### config.mk
export PLATFORM = ihp-sg13g2
export DESIGN_NAME = seg_scan
export DESIGN_NICKNAME = d
export VERILOG_FILES = /design/src/rtl/seg_scan.sv
export SDC_FILE = /design/constraint.sdc
export NUM_CORES = 1
export LEC_CHECK = 0
export BUFFER_PORTS_ARGS = -buffer_cell sg13g2_buf_4
export CAP_MARGIN = 20
export CORE_ASPECT_RATIO = 1.2
export CORE_MARGIN = 22
export CORE_UTILIZATION = 56
export CTS_CLUSTER_DIAMETER = 120
export DETAILED_ROUTE_END_ITERATION = 10
export PLACE_DENSITY = 0.8
export SKIP_LAST_GASP = 1
export SYNTH_ARGS = -nofsm -noshare
export SYNTH_HDL_FRONTEND = slang
export SYNTH_SLANG_ARGS = --single-unit
### constraint.sdc
create_clock -name clk -period 1.3 [get_ports clk]
set_input_delay 0.195 -clock clk [delete_from_list [all_inputs] [get_ports clk]]
set_output_delay 0.195 -clock clk [all_outputs]
set_load 0.01 [all_outputs]
### src/rtl/seg_scan.sv
// seg_scan: four-digit multiplexed 7-segment scanner with frame-shadowed digits and decimal points.
// Optional per-digit blinking is enabled by defining SEG_BLINK_EN.
module seg_scan #(
  parameter int DIV       = 100000,
  parameter int GUARD     = 16,
  parameter int BLINK_DIV = 25000000
) (
  input  logic        clk,
  input  logic        rst_n,
  input  logic [15:0] digits,
  input  logic [3:0]  dp_mask,
  input  logic [3:0]  blink_mask,
  output logic [3:0]  an,
  output logic [6:0]  seg,
  output logic        dp,
  output logic        frame_tick
);
  localparam int CW = $clog2(DIV);
  logic [CW-1:0] cnt;
  logic [1:0]    idx;
  logic [15:0]   sh_digits;
  logic [3:0]    sh_dp;
  logic [3:0]    dig;
  logic [6:0]    seg_d;
  logic          wrap, load, blank;
  assign wrap = cnt == CW'(DIV - 1);
  assign load = wrap && idx == 2'd0;
  assign dig  = sh_digits[{idx, 2'b00} +: 4];
  always_comb begin
    case (dig)
      4'd0:    seg_d = 7'b1000000;
      4'd1:    seg_d = 7'b1111001;
      4'd2:    seg_d = 7'b0100100;
      4'd3:    seg_d = 7'b0110000;
      4'd4:    seg_d = 7'b0011001;
      4'd5:    seg_d = 7'b0010010;
      4'd6:    seg_d = 7'b0000010;
      4'd7:    seg_d = 7'b1111000;
      4'd8:    seg_d = 7'b0000000;
      4'd9:    seg_d = 7'b0010000;
      default: seg_d = 7'b1111111;
    endcase
  end
`ifdef SEG_BLINK_EN
  localparam int BW = $clog2(BLINK_DIV);
  logic [BW-1:0] bcnt;
  logic          phase;
  always_ff @(posedge clk or negedge rst_n) begin
    if (!rst_n) begin
      bcnt  <= '0;
      phase <= 1'b0;
    end else begin
      bcnt  <= bcnt == BW'(BLINK_DIV - 1) ? '0 : bcnt + 1'b1;
      phase <= bcnt == BW'(BLINK_DIV - 1) ? ~phase : phase;
    end
  end
  // blink_mask is deliberately unshadowed so a blink request shows up at once
  assign blank = cnt < CW'(GUARD) || (phase && blink_mask[idx]);
`else
  logic unused_blink;
  assign unused_blink = ^blink_mask ^ (BLINK_DIV > 0);
  assign blank = cnt < CW'(GUARD);
`endif
  always_ff @(posedge clk or negedge rst_n) begin
    if (!rst_n) begin
      cnt        <= '0;
      idx        <= 2'd3;
      sh_digits  <= '0;
      sh_dp      <= '0;
      an         <= 4'hF;
      seg        <= 7'h7F;
      dp         <= 1'b1;
      frame_tick <= 1'b0;
    end else begin
      cnt        <= wrap ? '0 : cnt + 1'b1;
      idx        <= wrap ? idx - 1'b1 : idx;
      frame_tick <= load;
      sh_digits  <= load ? digits : sh_digits;
      sh_dp      <= load ? dp_mask : sh_dp;
      an         <= blank ? 4'hF : ~(4'b0001 << idx);
      seg        <= blank ? 7'h7F : seg_d;
      dp         <= blank | ~sh_dp[idx];
    end
  end
endmodule
==> results of run 1 <==
-- sequential cells by signal (all words and copies together) (netlist names) --
register    cells
seg             7
sh_digits      16
idx             2
dp              1
an              4
sh_dp           4
cnt            17
frame_tick      1
-- repair_timing --
| action | 4_1_cts | 5_1_grt |
|---|---|---|
| resized for setup | 0 | 1 |
| setup endpoints to repair | 0 | 11 |
| setup buffers | 0 | 1 |
-- stage by stage --
stage               hold WS, ns  worst slack (ns)  util (%)
floorplan                 0.268             0.112         -
detailed placement        0.299            0.0726      66.0
global route              0.128            0.0266      68.2
finish                    0.150            0.0909      68.2
global placement          0.279             0.113      66.0
CTS                       0.142            0.0537      68.0
-- cells in the mapped netlist --
cell type,instances,area share [%]
nand2b_1,3,0.63
nor2_1,9,1.5
nor4_2,1,0.51
nand3_1,11,2.3
xor2_1,2,0.67
nor2_2,1,0.25
inv_1,20,2.5
xnor2_1,15,5.1
and2_1,3,0.63
nor2b_1,1,0.21
or3_1,2,0.59
a22oi_1,1,0.25
dfrbpq_1,52,59
a21o_1,2,0.59
mux2_1,21,8.8
mux4_1,5,4.4
buf_1,3,0.51
a221oi_1,1,0.34
and3_1,4,1.2
buf_2,1,0.21
nor4_1,3,0.76
a21oi_1,6,1.3
or4_1,2,0.67
buf_4,3,1.0
o21ai_1,2,0.42
nand4_1,5,1.3
nor3_1,7,1.5
or2_1,3,0.63
nand2_1,13,2.2
-- power by group --
part / internal (uW) / switching (uW)
registers: 2160 / 13.1
logic: 85.8 / 62.3
clock network: 265 / 339
-- per-layer routing --
metal,track usage (%),vias to the layer above
Metal4,0,0
Metal2,15.8,723
Metal5,0,-
Metal1,-,884
Metal3,7.79,23
-- layout make-up --
type	count	area (sq um)	area share, %
timing repair buffer	65	740	14.4
clock buffer	9	131	2.54
multi-input combinational	123	1590	30.9
clock inverter	4	21.8	0.424
inverter	20	109	2.12
sequential	52	2550	49.6
-- logic make-up (layout without fill, tap and decap cells) --
family,Yosys count,in the layout
xor+xnor,17,17
compound gates,12,12
mux,26,26
simple gates,68,68
flops,52,52
buf+inv,27,98
-- final timing paths --
kind,start,to,slack (ns),depth (start not counted)
max,idx[0]$_DFFE_PN1P_,seg[5]$_DFF_PN1_,0.09,5
min,digits[14],sh_digits[14]$_DFFE_PN0P_,0.15,2
max reg2reg,idx[0]$_DFFE_PN1P_,seg[5]$_DFF_PN1_,0.09,5
min reg2reg,cnt[8]$_DFF_PN0_,cnt[8]$_DFF_PN0_,0.31,1
max in group asynchronous,rst_n,cnt[10]$_DFF_PN0_,0.79,3
min in group asynchronous,rst_n,seg[6]$_DFF_PN1_,0.18,1
-- worst register-to-register path, delay by kind of cell, from the launching register on --
kind                   cells  stage delay [ns]
multiplexers               1             0.33
buffers and inverters      2             0.28
flip-flops                 1             0.22
AO/OA/AOI/OAI              1             0.17
AND/OR/NAND/NOR            1             0.08
==> impl_metrics.toml, run 1 <==
[global_route]
antenna_found_initial = 0
grt_max_degree = 9
overflow = 0
grt_pass1_vias = 1705
grt_use_total_pct = 5.63
grt_pass1_wl_um = 10800

[timing]
rsz0062_at_grt = "no"
tns_ns = 0
tightest_slew_ns = 0.225
clock_skew_ns = 0.00479
max_freq_ghz = 0.827
post-route-period-util_pct = 93.0
max-slew-margin-rel_pct = 91.0
hold_violations = 0
finalCriticalPeriod_ns = 1.21
slew_viol_final = 0
finalSetupViolCount = 0
drv_fanout = 0

[worst_setup_path]
cpPeakStageDelay_ns = 0.33
cpMaxStageDelayCell = "mux4_1"
cp_data_required_time_ns = 1.38
cp_top_family = "multiplexers"
crit_buf_inv = 2
crit_type = "reg -> reg"
crit_chain = "buf_2 -> mux4_1 -> inv_1 -> nand2_1 -> a221oi_1"
crit_arrival_ns = 1.29
critPathLaunchType = "flip-flop"
crit_path_end_kind = "flip-flop"
path_max_fanout = 6

[final_layout]
diodes = 0
nNetsFinal = 297
stdcell_area_sq_um = 5140
syn_to_final_growth_pct = 19.1
drive_gt1_share_pct = 19.0
most-common-layout-cells = "dfrbpq_1 (52), buf_4 (45), buf_1 (25), inv_1 (24), mux2_1 (21)"
final_common_cell = "dfrbpq_1"
fillCellCount = 334
fin_cells = 273

[floorplanning]
pin_count = 39
die_h_um = 140
fp.coreArea_sq_um = 7530
dieWidth_um = 124
num_tap_cells = 0
die_area_sq_um = 17400
start_util_pct = 57.3
row_count = 25

[logic_synthesis]
yosys_register_bits = 52
avgSynthCellArea_sq_um = 21.3
syn_nets = 228
synth_area_sq_um = 4310
yosysWarnings = 1
synth_comb_area_leader = "simple AND/OR/NAND/NOR gates"
yosys.area_share.simple_pct = 14.8
yosys.area_share.xor_xnor_pct = 5.72
synthCells = 202
synth_mux_area_share_pct = 13.3
ys_types = 29
synth-compound-area-share_pct = 2.86
ys_seq_area_share_pct = 59.1

[clocking]
clk_pin_slew_ns = 0.05
max-clock-path-buffers = 2
clock-root-buffer = "buf_4"
cts.sinks = 52
clock_latency_ns = 0.23
holdBufCountCts = 0
cts_max_level = 3
cts_buffers = 9
cts_tree = "done"

[routing]
wl_metal2_um = 4070
wirelength_um = 6810
route.metal4.wl_um = 123
drc_errors = 0
ant_nets = 0
top_layer = "Metal4"
vias = 1630
first_iter_violations = 84
wl_per_cell_um = 25.0
wl_metal3_um = 2620
via_per_inst = 5.97
dr.pass1.iters = 4

[flow_run]
maxCapViolCount = 0

[power_and_ir_drop]
powerDensity_nw_per_um2 = 570
leakage_uw = 0.186
ir_drop_uv = 3730
power.total_uw = 2930

[worst_hold_path]
hold_path_class = "in -> reg"

[place]
post_dp_cell_area_sq_um = 4970
hpwl_um = 5450
routabilityCongestion = 0.497
placedCellCount = 259
numPortBuffers = 34

[status]
status = "finished clean"
Note: power is estimated with default switching activity, not from simulation.
==> run 2, diff against run 1 <==
Settings changed: BUFFER_PORTS_ARGS -buffer_cell sg13g2_buf_4 to not set, CORE_UTILIZATION 56 to 30, DONT_BUFFER_PORTS set to 1, PLACE_DENSITY 0.8 to 0.44.
==> run 2 against run 1 <==
Against the previous run:
- power shrank 2.5%
- largest cell class unchanged
- combinational power shrank 55%
- utilization shrank 35 points
- sequential cell count is the same
- sequential share of layout area grew 5.3 points
- highest routed layer unchanged
==> impl_metrics.toml, run 2 (synthesis results as in run 1) <==
[worst_hold_path]
hold_path_class = "in -> async"

[floorplanning]
start_util_pct = 30.8
num_tap_cells = 0
row_count = 34
die_area_sq_um = 26900
fp.coreArea_sq_um = 14000
die_h_um = 175
dieWidth_um = 153
pin_count = 39

[timing]
slew_viol_final = 0
finalCriticalPeriod_ns = 1.21
max_freq_ghz = 0.824
max-slew-margin-rel_pct = 89.1
drv_fanout = 0
holdWs_ns = 0.0575
clock_skew_ns = 0.00433
tightest_slew_ns = 0.273
finalSetupViolCount = 0
post-route-period-util_pct = 93.4
hold_violations = 0
tns_ns = 0

[routing]
ant_nets = 0
first_iter_violations = 62
wl_per_cell_um = 28.2
drc_errors = 0
dr.pass1.iters = 4
via_per_inst = 6.11
vias = 1454
wirelength_um = 6720

[worst_setup_path]
path_max_fanout = 4
cpPeakStageDelay_ns = 0.24
crit_arrival_ns = 1.33
crit_chain = "nand3_1 -> nor4_2 -> nand4_1 -> buf_4 -> buf_1 -> mux2_1"
reg2reg_depth = 6
crit_path_end_kind = "flip-flop"
cp_data_required_time_ns = 1.42
cpMaxStageDelayCell = "nor4_2"
critPathLaunchType = "flip-flop"
crit_type = "reg -> reg"

[global_route]
overflow = 0
grt_use_total_pct = 3.67
antenna_found_initial = 0
grt_pass1_vias = 1616
grt_pass1_wl_um = 10600
grt_max_degree = 53

[final_layout]
diodes = 0
final-seq-area_sq_um = 2550
fin_cells = 238
reg_top3 = "cnt x17, sh_digits x16, seg x7"
drive_gt1_share_pct = 7.14
syn_to_final_growth_pct = 7.70
largest_reg_flops = 17
largest-register = "cnt"
final_common_cell = "dfrbpq_1"
fillCellCount = 911
most-common-layout-cells = "dfrbpq_1 (51), buf_1 (25), inv_1 (24), mux2_1 (21), xnor2_1 (15)"
nNetsFinal = 262
multi_input_area_sq_um = 1580

[clocking]
cts_max_level = 3
holdBufCountCts = 0
clock_latency_ns = 0.23
cts_buffers = 9
cts.sinks = 52
cts_tree = "done"
max-clock-path-buffers = 2
clock-root-buffer = "buf_4"
clk_pin_slew_ns = 0.05

[place]
placedCellCount = 221
routabilityCongestion = 0.493
hpwl_um = 4910
numPortBuffers = 0

[status]
status = "finished clean"

[flow_run]
maxCapViolCount = 0

[power_and_ir_drop]
leakage_uw = 0.603
ir_drop_uv = 4390
powerDensity_nw_per_um2 = 615
==> run 2: final timing paths <==
| path | startpoint | to | slack [ns] |
|---|---|---|---|
| max reg2reg | cnt[9]$_DFF_PN0_ | sh_digits[1]$_DFFE_PN0P_ | 0.09 |
| max | cnt[9]$_DFF_PN0_ | sh_digits[1]$_DFFE_PN0P_ | 0.09 |
| max in group asynchronous | rst_n | cnt[1]$_DFF_PN0_ | 1.20 |
| min | rst_n | sh_digits[15]$_DFFE_PN0P_ | 0.06 |
| min in group clk | digits[6] | sh_digits[6]$_DFFE_PN0P_ | 0.08 |
| min reg2reg | cnt[14]$_DFF_PN0_ | cnt[14]$_DFF_PN0_ | 0.30 |
==> run 2: final cells by class <==
type	instances	share of cell area (%)
sequential	52	54.9
multi-input combinational	123	34.0
timing repair buffer	30	5.43
clock buffer	9	2.81
inverter	20	2.34
clock inverter	4	0.469
==> run 2: where the power goes <==
group	switching [uW]	internal, uW
logic	30.9	35.1
registers	11.9	2160
clock network	348	265
==> run 2: timing repair <==
| action | in CTS | in global routing |
|---|---|---|
| endpoints found under the hold margin | 0 | 0 |
| setup buffers | 0 | 4 |
| resized for setup | 0 | 1 |
| endpoints found under the setup margin | 0 | 17 |
==> run 2: stage by stage <==
stage,power [uW],setup WS (ns),cell area (sq um),util [%]
after global placement,2270,0.0657,4460,31.8
after global routing,2960,-0.00435,4640,33.2
after detailed placement,2270,0.0684,4460,31.8
final,2860,0.0862,4640,33.2
after floorplan,2260,0.112,4310,-
after CTS,2890,0.0413,4610,32.9
==> run 2: worst max-delay path, delay by kind of cell (launching register included) <==
family	cells	cell delay, ns
buffers and inverters	2	0.23
muxes	1	0.14
DFF	1	0.19
and+or+nand+nor	3	0.54
==> run 2: metal layers <==
layer   GRT usage, %  routed length, um  vias to the layer above
Metal3          6.04               3090                        6
Metal2          8.99               3580                      642
Metal1             -                  -                      806
Metal4             0                 47                        0
Metal5             0                  0                        -
==> run 3, diff against run 2 <==
Settings changed: HOLD_SLACK_MARGIN set to 0.08.
==> run 3 against run 2 <==
Against the previous run:
- largest cell class unchanged
- the run now ends with max-fanout violations unresolved
- largest power group unchanged
- sequential power hardly changed
- register-to-register slack hardly changed
- via count is 7.3% higher
==> impl_metrics.toml, run 3 (synthesis results as in run 1) <==
[place]
placedCellCount = 221
hpwl_um = 4910
numPortBuffers = 0
routabilityCongestion = 0.493

[clocking]
clock_latency_ns = 0.24
cts.sinks = 52
cts_tree = "done"
clk_pin_slew_ns = 0.05
max-clock-path-buffers = 2
cts_buffers = 9
cts_max_level = 3
clock-root-buffer = "buf_4"

[timing]
max_freq_ghz = 0.823
holdWs_ns = 0.296
post-route-period-util_pct = 93.5
drv_fanout = 1
tightest_slew_ns = 0.495
max-slew-margin-rel_pct = 80.3
finalCriticalPeriod_ns = 1.21
hold_violations = 0
slew_viol_final = 0
clock_skew_ns = 0.00474
finalSetupViolCount = 0

[worst_setup_path]
cpPeakStageDelay_ns = 0.24
r2r_slack_ns = 0.09
startpoint = "cnt[9]$_DFF_PN0_"
reg2reg_depth = 6
crit_arrival_ns = 1.34
path_max_fanout = 4
crit_buf_inv = 2
crit_chain = "nand3_1 -> nor4_2 -> nand4_1 -> buf_4 -> buf_1 -> mux2_1"
crit_type = "reg -> reg"
cpMaxStageDelayCell = "nor4_2"
r2r-start = "cnt[9]$_DFF_PN0_"
r2r-end = "sh_digits[1]$_DFFE_PN0P_"
critPathLaunchType = "flip-flop"
cp_data_required_time_ns = 1.42
cp_top_family = "simple AND/OR/NAND/NOR gates"
crit_path_end_kind = "flip-flop"

[floorplanning]
fp.coreArea_sq_um = 14000
pin_count = 39
start_util_pct = 30.8
die_area_sq_um = 26900
row_count = 34
num_tap_cells = 0
dieWidth_um = 153
die_h_um = 175

[final_layout]
post-route-util_pct = 36.3
final_common_cell = "dfrbpq_1"
syn_to_final_growth_pct = 17.8
nNetsFinal = 291
most-common-layout-cells = "dfrbpq_1 (51), buf_1 (29), dlygate4sd3_1 (25), inv_1 (24), mux2_1 (21)"
reg_top3 = "cnt x17, sh_digits x16, seg x7"
largest-register = "cnt"
diodes = 0
fillCellCount = 890
largest_reg_flops = 17
drive_gt1_share_pct = 6.37
fin_cells = 267

[global_route]
grt_use_total_pct = 3.82
grt_max_degree = 24
grt_pass1_wl_um = 11100
antenna_found_initial = 0
overflow = 0
grt_pass1_vias = 1681

[routing]
dr.pass1.iters = 4
first_iter_violations = 80
via_per_inst = 5.84
wl_per_cell_um = 27.3
wirelength_um = 7300
vias = 1560
ant_nets = 0
drc_errors = 0
wl_metal3_um = 3180
route.metal4.wl_um = 81
wl_metal2_um = 4040

[worst_hold_path]
hp-start = "cnt[14]$_DFF_PN0_"
hold_path_end = "cnt[14]$_DFF_PN0_"
hold_path_class = "reg -> reg"
min_path_cells = 1

[status]
violations = "max-fanout violations"
status = "finished with violations"

[power_and_ir_drop]
ir_drop_uv = 3730
powerDensity_nw_per_um2 = 576
leakage_uw = 0.583

[flow_run]
maxCapViolCount = 0
run 3: cell types whose count changed in the layout (fill, tap and decap cells not counted), sizes merged:
cell | previous run | this run
dlygate4sd3 | 0 | 25
buf | 39 | 43
run 3: how the worst max path moves through the flow:
stage	end	slack [ns]	cells after the start
finish	sh_digits[1]$_DFFE_PN0P_	0.09	6
floorplan	sh_digits[0]$_DFFE_PN0P_	0.11	5
global placement	sh_digits[2]$_DFFE_PN0P_	0.07	6
global route	sh_digits[9]$_DFFE_PN0P_	-0.005	6
CTS	sh_digits[11]$_DFFE_PN0P_	0.04	6
detailed placement	sh_digits[11]$_DFFE_PN0P_	0.07	6
run 3: stage by stage:
step	power, uW	instance area, sq um	setup slack [ns]	setup TNS, ns
finish	2930	5080	0.0850	0
CTS	2940	4960	0.0413	0
global placement	2270	4460	0.0657	0
detailed placement	2270	4460	0.0684	0
floorplan	2260	4310	0.112	0
global route	3040	5080	-0.00499	-0.0142
run 3: routing by layer:
metal	track usage, %	vias up	share of wire (%)
Metal3	6.26	10	44
Metal2	9.40	683	55
Metal5	0	-	0
Metal1	-	867	-
Metal4	0	0	1.1
run 3: cell type report:
| type | instances | area [sq um] | share of cell area [%] |
|---|---|---|---|
| clock buffer | 9 | 131 | 2.57 |
| clock inverter | 4 | 21.8 | 0.429 |
| inverter | 20 | 109 | 2.14 |
| multi-input combinational | 123 | 1580 | 31.1 |
| sequential | 52 | 2550 | 50.2 |
| timing repair buffer | 59 | 689 | 13.6 |
run 3: what timing repair did:
| action | CTS | global route |
|---|---|---|
| setup endpoints to repair | 0 | 17 |
| hold endpoints to repair | 28 | 18 |
| hold buffers | 21 | 4 |
| gates resized for setup | 0 | 1 |
| setup buffers | 0 | 4 |
run 3: where the power goes:
group          switching [uW]  internal (uW)  total (uW)
combinational            59.1           77.3         136
sequential               12.5           2160        2180
clock                     351            265         616
run 3: worst register-to-register path, stage delays in order (launching register included):
cell and delay [ns]:
dfrbpq_1 0.19, nand3_1 0.14, nor4_2 0.24, nand4_1 0.16, buf_4 0.12, buf_1 0.11
mux2_1 0.14
